### src/rtl/tick_gen.sv
// Tick generator: a prescaler produces a base-rate enable strobe.
// Cascaded decade stages then produce slower strobes, and a square wave toggles at the base rate.
module tick_gen #(
    parameter int unsigned CLK_HZ     = 50_000_000,
    parameter int unsigned BASE_HZ    = 1000,
    parameter int unsigned NUM_STAGES = 4
) (
    input  logic                  clk,
    input  logic                  reset_n,
    input  logic                  en,
    input  logic                  sync_clr,
    output logic [NUM_STAGES-1:0] tick,
    output logic                  sq
);

    localparam int unsigned DIV   = (BASE_HZ == 0) ? 0 : CLK_HZ / BASE_HZ;
    localparam int unsigned PRE_W = (DIV < 2) ? 1 : $clog2(DIV);
    localparam logic [PRE_W-1:0] PRE_MAX = PRE_W'(DIV - 1);

    generate
        if (BASE_HZ == 0 || (CLK_HZ % BASE_HZ) != 0 || DIV < 2 || NUM_STAGES < 1) begin : g_bad_params
            $error("tick_gen: CLK_HZ must be a multiple of BASE_HZ, DIV >= 2, NUM_STAGES >= 1");
        end
    endgenerate

    logic [PRE_W-1:0]      r_pre_cnt;
    logic [NUM_STAGES-1:0] r_tick;
    logic                  r_sq;
    logic [NUM_STAGES-1:0] w_at_max;
    logic [NUM_STAGES-1:0] w_wrap;

    assign w_at_max[0] = (r_pre_cnt == PRE_MAX);

    // Wrap events ripple down the chain within one cycle, so a slow tick
    // always coincides with every faster tick.
    always_comb begin
        w_wrap    = '0;
        w_wrap[0] = en && w_at_max[0];
        for (int k = 1; k < NUM_STAGES; k++) begin
            w_wrap[k] = w_wrap[k-1] && w_at_max[k];
        end
    end

    // NOTE: sequential state uses non-blocking assignments so every register
    // samples the pre-edge values, independent of statement order.
    always_ff @(posedge clk or negedge reset_n) begin
        if (!reset_n) begin
            r_pre_cnt <= '0;
            r_tick    <= '0;
            r_sq      <= 1'b0;
        end else if (sync_clr) begin
            r_pre_cnt <= '0;
            r_tick    <= '0;
            r_sq      <= 1'b0;
        end else begin
            r_tick <= w_wrap;
            if (en) begin
                r_pre_cnt <= w_wrap[0] ? '0 : r_pre_cnt + PRE_W'(1);
            end
            if (w_wrap[0]) begin
                r_sq <= ~r_sq;
            end
        end
    end

    genvar k;
    generate
        for (k = 1; k < NUM_STAGES; k++) begin : g_dec
            logic [3:0] r_dec;

            assign w_at_max[k] = (r_dec == 4'd9);

            always_ff @(posedge clk or negedge reset_n) begin
                if (!reset_n) begin
                    r_dec <= 4'd0;
                end else if (sync_clr) begin
                    r_dec <= 4'd0;
                end else if (w_wrap[k-1]) begin
                    r_dec <= w_at_max[k] ? 4'd0 : r_dec + 4'd1;
                end
            end
        end
    endgenerate

    assign tick = r_tick;
    assign sq   = r_sq;

endmodule

### config.mk
export PLATFORM = asap7
export DESIGN_NAME = tick_gen
export DESIGN_NICKNAME = d
export VERILOG_FILES = /design/src/rtl/tick_gen.sv
export SDC_FILE = /design/constraint.sdc
export NUM_CORES = 1
export LEC_CHECK = 0
export BUFFER_PORTS_ARGS = -buffer_cell BUFx2_ASAP7_75t_R
export CAP_MARGIN = 20
export CELL_PAD_IN_SITES_DETAIL_PLACEMENT = 1
export CELL_PAD_IN_SITES_GLOBAL_PLACEMENT = 1
export CORE_MARGIN = 1
export CORE_UTILIZATION = 30
export CORNER = WC
export DETAILED_ROUTE_END_ITERATION = 8
export GPL_TIMING_DRIVEN = 0
export PLACE_DENSITY = 0.64
export SLEW_MARGIN = 0
export SYNTH_ARGS = -nofsm -noshare
export SYNTH_HDL_FRONTEND = slang
export SYNTH_SLANG_ARGS = --single-unit
### constraint.sdc
# times in ps, capacitances in fF
create_clock -name clk -period 610 [get_ports clk]
set_input_delay 61 -clock clk [delete_from_list [all_inputs] [get_ports clk]]
set_output_delay 61 -clock clk [all_outputs]
set_load 1 [all_outputs]
# == After elaboration in Yosys (flattened, before gate mapping) ==
# Index checks and enable logic that the tools add are counted.
# Widths: inputs -> output; s select.
# totals
regBits,33
latchBits,0
ram_bits,0
romBits,0
input_bits,4
mem_count,0
# classes
add_sub_neg,4
n_mul,0
div,0
magnitude_cmp,0
n_eq_ne,4
n_shift,0
mux,15
n_bitwise,1
n_reduce_logical,8
# op_table
cell,count
$mux 16,3
$mux 4,10
$add 16x1->16 const B,1
$eq 16x16->1 const B,1
$add 4x1->4 const B,3
$eq 4x4->1 const B,3
$reduce_bool 2->1,4
$logic_and 1x1->1,4
$mux 1,2
$not 1->1,1

# == Depth between registers and ports, before layout ==
# Gate-level depths: netlist of the first run.
# depth
depth_word,6
ltp_mapped,7

# == Worst setup path before layout of the first run ==
# No wires, ideal clock.
# synth_timing
path_type,reg2reg
from,register r_pre_cnt[3]
to,register g_dec[2].r_dec[1]
t_arrival_ps,481.0
slack_ps,91.4
path_stages_with_launch,6
period_less_slack_ps,518.6
cell_sequence,DFFASRHQNx1 -> OR5x2 -> OR5x2 -> OR5x1 -> OR3x1 -> AOI21x1
# synth_between
elab_chain_len,4
# synth_rtl
element,line_no,rtl
from (decl),26,logic [PRE_W-1:0] r_pre_cnt;
from (signal assigned),58,r_pre_cnt <= w_wrap[0] ? '0 : r_pre_cnt + PRE_W'(1);
$eq 16x16->1,32,assign w_at_max[0] = (r_pre_cnt == PRE_MAX);
$logic_and 1x1->1,38,w_wrap[0] = en && w_at_max[0];
$logic_and 1x1->1,40,w_wrap[k] = w_wrap[k-1] && w_at_max[k];
$reduce_bool 2->1 (no source line),n/a,
to (signal assigned),79,r_dec <= w_at_max[k] ? 4'd0 : r_dec + 4'd1;
to (decl),69,logic [3:0] r_dec;
# No other way between the ends.
# A chain may end at the register's enable or synchronous reset.

# == Worst setup path in the final report of the first run ==
# Ends and elaborated chain as after synthesis.

==> Flow_metrics.wiki, run 1 <==
{| class="wikitable"
! Metric !! Value
|-
| Run status || finished clean
|-
| Type of the worst setup path || reg -> reg
|-
| Worst rel slew slack || 28.73%
|-
| Number of synthesis warnings || 1
|-
| Most frequent cells in the layout || DFFASRHQNx1_ASAP7_75t_R, TIEHIx1_ASAP7_75t_R, INVx1_ASAP7_75t_R
|-
| DR vias/cell || 6.010
|-
| Kind of cell adding the most delay to the critical path || simple AND/OR/NAND/NOR gates
|-
| Post-CTS resize count || 0
|-
| Max Transition Viols Final || 0
|-
| Path category of the worst min-delay check || in -> reg
|-
| Nets || 229
|-
| Capturing element type of the critical path || flip-flop
|-
| Measured slew at the worst slew-check pin || 228.1 ps
|-
| Arr. time, crit path || 604 ps
|-
| Via count of the first global-routing pass || 1733
|-
| Area share of the leading cell type in the synthesized netlist || 47.27%
|-
| Final worst path period share || between 90 and 100%
|-
| Post-Route Skew || between 8 and 9 ps
|-
| Via count || around 1800
|-
| Die span in x || 11.39 um
|-
| Post-synth design cell area || roughly 26 um^2
|-
| Clock root cell || BUFx2_ASAP7_75t_R
|-
| Average size of a mapped cell || 0.1478 um^2
|-
| Number of design rule violations left after detail routing || 0
|-
| Setup violations, final || 0
|-
| Routed wl M4 || 26 um
|-
| Die outline height || about 11 um
|-
| Count of inserted antenna diode cells || 0
|-
| Largest vdd supply drop || 0.8121 mV
|-
| Floorplan row count || 34
|-
| Bufs on Longest Clock Path || 2
|-
| Initial DRC Count || 23
|-
| Design area || around 31 um^2
|-
| Leak || 304.2 nW
|-
| Top Ports || 9
|-
| Max stage delay cell, worst path || DFFASRHQNx1_ASAP7_75t_R
|-
| Yosys top cell by area || DFFASRHQNx1_ASAP7_75t_R
|-
| Core Box Area || 85.76 um^2
|-
| Non-filler instance count after layout || between 200 and 300
|-
| Overflow left after global routing || 0
|-
| Clock slew at reported path FFs || 49 ps
|-
| Initial Util || between 30 and 40%
|-
| Sequential fraction of the synthesis area || 47.27%
|-
| Setup repair after global routing missed its margin || false
|-
| Area growth, synth to finish || 18.18%
|-
| Sequential Power Share || 39.8%
|-
| Maximum capacitance violations || 0
|-
| Total CTS buffers || 5
|-
| First-pass DRT Iterations || 2
|-
| Cells after Synth || approximately 180
|-
| HPWL reported at the end of detailed placement || 358.6 um
|-
| Area taken by flip-flops and latches || 12.51 um^2
|-
| First-pass GRT wire length || 840 um
|-
| Count of antenna-violating nets left after detailed routing || 0
|-
| Maximum fanout along the worst path || 6
|-
| Area occupied by multi-input gates || ~12 um^2
|-
| Global router's overall resource usage || 5.259%
|-
| Cell area power density || 2293 nW/um^2
|-
| Yosys cell types || 27
|-
| Critical Path, Cell by Cell || OR5x2 -> OR5x2 -> OR5x1 -> OR3x1 -> AOI21x1
|-
| RePlAce Congestion || 0.5109
|-
| Maximum cell stage delay along the critical path || 123 ps
|-
| Combinational Power Share || 8.0%
|-
| Maximum frequency from static timing analysis || 1.791 GHz
|-
| Sw Pwr || 0.00002154 W
|-
| Detailed-routed wire length on M3 || 255 um
|-
| Clock tree from TritonCTS || built
|-
| Crit path buffers/inverters || 0
|-
| Cell Count Post-Placement || between 200 and 300
|-
| Clock tree sinks || 33
|-
| Htree depth || 2
|-
| Fin Setup TNS || 0 ps
|-
| Post-CTS Hold Buffers || 0
|-
| Clock network fraction of total power || 52.2%
|-
| Filler instances || 498
|-
| Post CTS Setup Buffer Count || 0
|-
| Switching Share || 30.03%
|-
| Fraction of layout cells with a size suffix above 1 || 28.32%
|-
| Number of buffer cells added on primary ports || 7
|-
| Detail-routed net length per standard cell || 1.694 um
|-
| Top cell by count, worst path || OR5x2_ASAP7_75t_R
|-
| Period minus WS final || 558.3 ps
|-
| Wire length on M2 || 208 um
|-
| Die ar. || 129.8 um^2
|-
| Post-placement cell area || 30.36 um^2
|-
| Hold Vio Cnt, Final || 0
|-
| Largest net degree at the start of global routing || 34
|-
| Top cells by area, synth || DFFASRHQNx1_ASAP7_75t_R, XNOR2x2_ASAP7_75t_R, OR3x1_ASAP7_75t_R, INVx1_ASAP7_75t_R, NAND2x1_ASAP7_75t_R
|-
| Clock latency on the worst-skew pair || 77 ps
|-
| Cell internal power dissipation || 0.00004987 W
|-
| Wirelength, routed || approximately 500 um
|-
| Required time at the worst-slack endpoint || 656 ps
|-
| Setup crit start kind || flip-flop
|-
| Total of flip-flops plus latches after synthesis || 33
|}
## kinds of logic (layout without fill, tap and decap cells)
| kind of cell | Yosys count | after routing | share of synthesized area, % |
|---|---|---|---|
| AOI/OAI and AO/OA | 21 | 21 | 8.981 |
| xor gates and xnor gates | 12 | 12 | 7.273 |
| buffers and inverters | 29 | 44 | 5.455 |
| DFF | 33 | 33 | 47.27 |
| other | 1 | 33 | 0.1653 |
| and+or+nand+nor | 83 | 83 | 30.85 |
## cell type report
class / count / share of cell area (%)
tap: 68 / 6.340
multi-input combinational: 116 / 39.86
timing repair buffer: 7 / 1.632
buffer: 6 / 1.399
clock buffer: 8 / 2.937
tie: 33 / 4.615
sequential: 33 / 40.00
inverter: 23 / 3.217
## Yosys cell counts, drive strengths merged
master     instances
INV               23
AO21               5
OR5                6
AOI211             2
OA211              3
AOI21              3
OA21               3
AND2               9
OR2                4
AND3              10
NOR3               1
AND5               1
TIEHI              1
OR3               15
NOR2               8
OAI21              5
AND4               7
DFFASRHQN         33
XOR2               2
XNOR2             10
NAND2             10
BUF                6
OR4               12
## path summary, 6_finish.rpt
| check | cells past startpoint | end | startpoint | slack, ps |
|---|---|---|---|---|
| max | 5 | g_dec[2].r_dec[1] | r_pre_cnt[3] | 52 |
| max in group asynchronous | 1 | r_pre_cnt[15] | reset_n | 535 |
| min in group asynchronous | 1 | r_pre_cnt[0] | reset_n | 21 |
| max reg2reg | 5 | g_dec[2].r_dec[1] | r_pre_cnt[3] | 52 |
| min reg2reg | 1 | g_dec[3].r_dec[3] | g_dec[3].r_dec[3] | 97 |
| min | 2 | g_dec[2].r_dec[1] | sync_clr | 13 |
## layer usage
layer  GRT usage (%)  vias to the layer above  share of wire, %
M1                 -                      676                 -
M2             12.15                     1008                42
M3             10.61                       71                51
M4             1.565                       12               5.2
M5             1.291                        0               1.6
M6                 0                        0                 0
M7                 0                        -                 0
## registers in the layout, summed over array words and instances, names as in the netlist
name	count
r_pre_cnt	16
g_dec.r_dec	12
sq	1
tick	4
## power by group through the flow
stage	Sequential [W]	Clock, W	Combinational [W]
after floorplan	0.0000295	0	0.00000403
after global placement	0.0000295	0	0.00000569
after detailed placement	0.0000295	0	0.00000573
after CTS	0.0000286	0.0000383	0.00000574
after global routing	0.0000286	0.0000400	0.00000626
final	0.0000286	0.0000374	0.00000572
## stage by stage
stage | hold WS, ps | total power [W] | setup slack, ps | util, %
4_1_cts | 12.41 | 0.00007256 | 51.94 | 36.47
3_5_place_dp | 97.75 | 0.00003526 | 60.46 | 35.40
3_3_place_gp | 94.39 | 0.00003520 | 64.18 | 35.40
6_report | 13.13 | 0.00007171 | 51.70 | 36.47
5_1_grt | 8.722 | 0.00007478 | 38.74 | 36.47
2_1_floorplan | 32.75 | 0.00003348 | 91.40 | -
Note: power is estimated with default switching activity, not from simulation.
==> run 2, diff against run 1 <==
--- a/config.mk
+++ b/config.mk
@@ -12,6 +12,7 @@
 export CORE_MARGIN = 1
 export CORE_UTILIZATION = 30
 export CORNER = WC
+export CTS_BUF_LIST = BUFx8_ASAP7_75t_R
 export DETAILED_ROUTE_END_ITERATION = 8
 export GPL_TIMING_DRIVEN = 0
 export PLACE_DENSITY = 0.64
==> Flow_metrics.wiki, run 2 (synthesis gave the netlist of run 1 again) <==
{| class="wikitable"
! Metric !! Value
|-
| Run status || finished clean
|-
| Count of antenna-violating nets left after detailed routing || 0
|-
| Post-CTS Hold Buffers || 0
|-
| Critical Path, Cell by Cell || OR5x2 -> OR5x2 -> OR5x1 -> OR3x1 -> AOI21x1
|-
| Clock tree from TritonCTS || built
|-
| Path category of the worst min-delay check || in -> reg
|-
| Max FFs per register || 16
|-
| Arr. time, crit path || 583 ps
|-
| RePlAce Congestion || 0.5109
|-
| Htree depth || 2
|-
| Number of buffer cells added on primary ports || 7
|-
| Fin Setup TNS || 0 ps
|-
| DR vias/cell || 6.048
|-
| Fraction of layout cells with a size suffix above 1 || 28.32%
|-
| Number of design rule violations left after detail routing || 0
|-
| Initial DRC Count || 13
|-
| Initial Util || 30.86%
|-
| Setup violations, final || 0
|-
| Period minus WS final || roughly 550 ps
|-
| Setup repair after global routing missed its margin || false
|-
| Via count || 1778
|-
| Global router's overall resource usage || 5.214%
|-
| Wirelength, routed || 502 um
|-
| Type of the worst setup path || reg -> reg
|-
| Max Transition Viols Final || 0
|-
| Most frequent cells in the layout || DFFASRHQNx1_ASAP7_75t_R, TIEHIx1_ASAP7_75t_R, INVx1_ASAP7_75t_R
|-
| Worst rel slew slack || 28.39%
|-
| Largest net degree at the start of global routing || 34
|-
| First-pass GRT wire length || 837 um
|-
| Floorplan row count || 34
|-
| Clock latency on the worst-skew pair || 66 ps
|-
| First-pass DRT Iterations || 2
|-
| Cell area power density || approximately 2600 nW/um^2
|-
| Via count of the first global-routing pass || 1738
|-
| Maximum fanout along the worst path || 6
|-
| Die outline height || around 11 um
|-
| Overflow left after global routing || 0
|-
| Clock root cell || BUFx8_ASAP7_75t_R
|-
| Max stage delay cell, worst path || OR5x2_ASAP7_75t_R
|-
| Clock slew at reported path FFs || 21 ps
|-
| Filler instances || 498
|-
| Cell Count Post-Placement || 286
|-
| HPWL reported at the end of detailed placement || 358.6 um
|-
| Area growth, synth to finish || 19.56%
|-
| Final worst path period share || about nine tenths
|-
| Maximum capacitance violations || 0
|-
| Measured slew at the worst slew-check pin || 229.1 ps
|-
| Largest vdd supply drop || 1.075 mV
|-
| Pre-CTS worst setup slack || 60.46 ps
|-
| Count of inserted antenna diode cells || 0
|-
| Post-Route Skew || 2.895 ps
|-
| Die span in x || 11.39 um
|-
| Top Ports || 9
|-
| Maximum cell stage delay along the critical path || 115 ps
|-
| Capturing element type of the critical path || flip-flop
|-
| Hold Vio Cnt, Final || 0
|-
| Maximum frequency from static timing analysis || 1.824 GHz
|-
| Detail-routed net length per standard cell || 1.707 um
|-
| Post-CTS resize count || 0
|-
| Post-route setup slack || 61.72 ps
|-
| Register ranked first by flip-flop count || r_pre_cnt
|-
| Clock tree sinks || 33
|-
| Top cell by count, worst path || OR5x2_ASAP7_75t_R
|-
| Leak || between 300 and 400 nW
|-
| Nets || 229
|-
| Die ar. || around 130 um^2
|-
| Post-placement cell area || 30.36 um^2
|-
| Required time at the worst-slack endpoint || 645 ps
|-
| Post CTS Setup Buffer Count || 0
|-
| Total CTS buffers || 5
|-
| Design area || 31.64 um^2
|-
| Bufs on Longest Clock Path || 2
|-
| Non-filler instance count after layout || 294
|-
| Core Box Area || 85.76 um^2
|-
| Setup crit start kind || flip-flop
|}
[run 2: changes by cell type in the layout (fill, tap and decap cells not counted)]
| cell | previous run | this run |
|---|---|---|
| INVx2_ASAP7_75t_R | 0 | 1 |
| BUFx8_ASAP7_75t_R | 2 | 7 |
| BUFx2_ASAP7_75t_R | 18 | 13 |
| BUFx10_ASAP7_75t_R | 1 | 0 |
[run 2: power breakdown]
| part | switching (W) | total, W | internal [W] |
|---|---|---|---|
| combinational | 0.00000417 | 0.00000573 | 0.00000133 |
| clock | 0.0000179 | 0.0000486 | 0.0000307 |
| sequential | 0.000000460 | 0.0000289 | 0.0000283 |
[run 2: worst paths after layout]
kind	start	endpoint	depth (start not counted)	slack, ps
max	r_pre_cnt[3]	g_dec[2].r_dec[1]	5	62
min	sync_clr	g_dec[2].r_dec[1]	2	30
max reg2reg	r_pre_cnt[3]	g_dec[2].r_dec[1]	5	62
max in group asynchronous	reset_n	g_dec[2].r_dec[3]	1	525
min reg2reg	g_dec[3].r_dec[3]	g_dec[3].r_dec[3]	1	98
min in group asynchronous	reset_n	r_pre_cnt[7]	1	41
[run 2: layout make-up]
cell class                      count  area [um^2]  area share, %
Sequential cell                    33        12.51          39.54
Buffer                              6       0.4374          1.382
Tie cell                           33        1.443          4.562
Inverter                           23        1.006          3.180
Multi-Input combinational cell    116        12.47          39.40
Tap cell                           68        1.983          6.267
Clock buffer                        7        1.225          3.871
Clock inverter                      1      0.05832         0.1843
Timing Repair Buffer                7       0.5103          1.613
[run 2: worst max-delay path, delay by kind of cell, from the launching register on]
| kind | cells | cell delay, ps |
|---|---|---|
| AOI/OAI and AO/OA | 1 | 18 |
| DFF | 1 | 114 |
| and+or+nand+nor | 4 | 381 |
[run 2: layer usage]
layer  track usage, %  wire [um]
M7                  0          0
M6                  0          0
M5              1.093          7
M4              1.469         26
M3              10.71        257
M2              12.06        211
[run 2: metrics by stage]
| step | utilization [%] | hold WS (ps) | total power (W) |
|---|---|---|---|
| 6_report | 36.89 | 30.29 | 0.00008318 |
| 5_1_grt | 36.89 | 33.31 | 0.00008582 |
| 4_1_cts | 36.89 | 31.75 | 0.00008395 |
| 3_5_place_dp | 35.40 | 97.75 | 0.00003526 |
| 3_3_place_gp | 35.40 | 94.39 | 0.00003520 |
| 2_1_floorplan | - | 32.75 | 0.00003348 |
==> run 3, diff against run 2 <==
==> constraint.sdc (replaced) <==
# times in ps, capacitances in fF
create_clock -name clk -period 550 [get_ports clk]
set_input_delay 55 -clock clk [delete_from_list [all_inputs] [get_ports clk]]
set_output_delay 55 -clock clk [all_outputs]
set_load 1 [all_outputs]
==> Flow_metrics.wiki, run 3 (synthesis gave the netlist of run 1 again) <==
{| class="wikitable"
! Metric !! Value
|-
| Post-route setup slack || 11.45 ps
|-
| Clock latency on the worst-skew pair || 66 ps
|-
| Htree depth || 2
|-
| Critical path startpoint || r_pre_cnt[1]
|-
| Design area || 31.78 um^2
|-
| Hold Crit Depth || 2
|-
| Type of the worst setup path || reg -> reg
|-
| Maximum fanout along the worst path || 6
|-
| Count of inserted antenna diode cells || 0
|-
| Pre-CTS worst setup slack || 0.4562 ps
|-
| Logic depth of the worst setup path including buffers || 5
|-
| Critical Path, Cell by Cell || OR5x2 -> OR5x2 -> OR5x1 -> OR3x1 -> AOI21x1
|-
| Clock slew at reported path FFs || 21 ps
|-
| Max stage delay cell, worst path || OR5x2_ASAP7_75t_R
|-
| RePlAce Congestion || 0.5109
|-
| Kind of cell adding the most delay to the critical path || simple AND/OR/NAND/NOR gates
|-
| Maximum frequency from static timing analysis || about 1.9 GHz
|-
| Die ar. || between 100 and 150 um^2
|-
| Capturing element type of the critical path || flip-flop
|-
| Number of buffer cells added on primary ports || 7
|-
| Clock tree from TritonCTS || built
|-
| Top cell by count, worst path || OR5x2_ASAP7_75t_R
|-
| Filler instances || 500
|-
| Count of antenna-violating nets left after detailed routing || 0
|-
| Worst R2R Path Depth || 5
|-
| Core Box Area || 85.76 um^2
|-
| Measured slew at the worst slew-check pin || 227.2 ps
|-
| Cell Count Post-Placement || 286
|-
| Initial Util || a little under a third
|-
| Setup crit end || g_dec[2].r_dec[1]
|-
| Reg-to-reg slack, setup || 11 ps
|-
| Worst rel slew slack || 29.00%
|-
| Register ranked first by flip-flop count || r_pre_cnt
|-
| Setup crit start kind || flip-flop
|-
| Die outline height || around 11 um
|-
| Total CTS buffers || 5
|-
| Setup violations, final || 0
|-
| First-pass DRT Iterations || 2
|-
| Maximum capacitance violations || 0
|-
| Via count of the first global-routing pass || 1742
|-
| Post-CTS resize count || 0
|-
| Clock root cell || BUFx8_ASAP7_75t_R
|-
| Worst r2r dst || g_dec[2].r_dec[1]
|-
| Cell area power density || 2901 nW/um^2
|-
| Crit path buffers/inverters || 0
|-
| Area growth, synth to finish || 20.11%
|-
| Number of design rule violations left after detail routing || 0
|-
| Period minus WS final || 538.5 ps
|-
| Nets || 231
|-
| Maximum cell stage delay along the critical path || 115 ps
|-
| Wirelength, routed || 503 um
|-
| Leak || 314.9 nW
|-
| RR Startpoint || r_pre_cnt[1]
|-
| Top Ports || 9
|-
| Non-filler instance count after layout || 296
|-
| Max FFs per register || 16
|-
| First-pass GRT wire length || around 840 um
|-
| Post-Route Skew || between 2 and 3 ps
|-
| Global router's overall resource usage || 5.225%
|-
| Initial DRC Count || 17
|-
| Final worst path period share || 97.92%
|-
| Largest net degree at the start of global routing || 34
|-
| Path category of the worst min-delay check || in -> reg
|-
| Most frequent cells in the layout || DFFASRHQNx1_ASAP7_75t_R, TIEHIx1_ASAP7_75t_R, INVx1_ASAP7_75t_R
|-
| Post-placement cell area || 30.36 um^2
|-
| DR vias/cell || 6.037
|-
| Bufs on Longest Clock Path || 2
|-
| HPWL reported at the end of detailed placement || about 360 um
|-
| Fraction of layout cells with a size suffix above 1 || 28.95%
|-
| Arr. time, crit path || approximately 570 ps
|-
| Die span in x || 11.39 um
|-
| Overflow left after global routing || 0
|-
| Largest vdd supply drop || between 1 and 1.5 mV
|-
| Required time at the worst-slack endpoint || 585 ps
|-
| Via count || 1787
|-
| Detail-routed net length per standard cell || around 1.7 um
|-
| Hold Vio Cnt, Final || 0
|-
| Floorplan row count || 34
|-
| Max Transition Viols Final || 0
|-
| Run status || finished clean
|-
| Clock tree sinks || 33
|}
run 3: layout make-up:
type	instances	area (um^2)	share of cell area, %
Tap cell	68	1.983	6.239
Buffer	6	0.4374	1.376
Inverter	23	1.006	3.165
Clock buffer	7	1.225	3.853
Multi-Input combinational cell	116	12.47	39.22
Timing Repair Buffer	9	0.6561	2.064
Clock inverter	1	0.05832	0.1835
Tie cell	33	1.443	4.541
Sequential cell	33	12.51	39.36
run 3: how the worst min path moves through the flow:
stage / from / end / slack [ps]
after floorplan: reset_n / g_dec[1].r_dec[0] / 27
after global placement: g_dec[3].r_dec[3] / g_dec[3].r_dec[3] / 94
after detailed placement: g_dec[3].r_dec[3] / g_dec[3].r_dec[3] / 98
after CTS: sync_clr / g_dec[2].r_dec[1] / 26
after global routing: sync_clr / g_dec[2].r_dec[1] / 27
final: sync_clr / g_dec[2].r_dec[1] / 24
run 3: report_power, final:
group            total, W  leakage (nW)  internal [W]  switching [W]
Clock           0.0000538          23.8     0.0000340      0.0000197
Sequential      0.0000320          59.7     0.0000314    0.000000481
Combinational  0.00000648           231    0.00000158     0.00000467
run 3: timing repair:
action | CTS | global route
endpoints found under the setup margin | 1 | 1
hold buffers | 0 | 0
setup buffers | 1 | 1
run 3: per-stage QoR:
stage               hold WS, ps   power [W]  TNS, ps  util [%]
floorplan                 26.75  0.00003710        0         -
global placement          94.39  0.00003901        0     35.40
detailed placement        97.75  0.00003907        0     35.40
CTS                       25.75  0.00009308        0     36.98
global route              27.31  0.00009530  -0.1548     37.06
finish                    24.16  0.00009222        0     37.06
run 3: layer usage:
layer | wire (um) | GRT usage [%] | share of wire (%) | vias up
M1 | - | - | - | 680
M2 | 211 | 12.09 | 42 | 1025
M3 | 257 | 10.73 | 51 | 70
M4 | 27 | 1.469 | 5.4 | 12
M5 | 7 | 1.093 | 1.4 | 0
M6 | 0 | 0 | 0 | 0
M7 | 0 | 0 | 0 | -
run 3: worst reg2reg max path, stage delays in order, from the launching register on:
cell                     delay (ps)
DFFASRHQNx1_ASAP7_75t_R         110
OR5x2_ASAP7_75t_R               100
OR5x2_ASAP7_75t_R               115
OR5x1_ASAP7_75t_R               107
OR3x1_ASAP7_75t_R                56
AOI21x1_ASAP7_75t_R              18
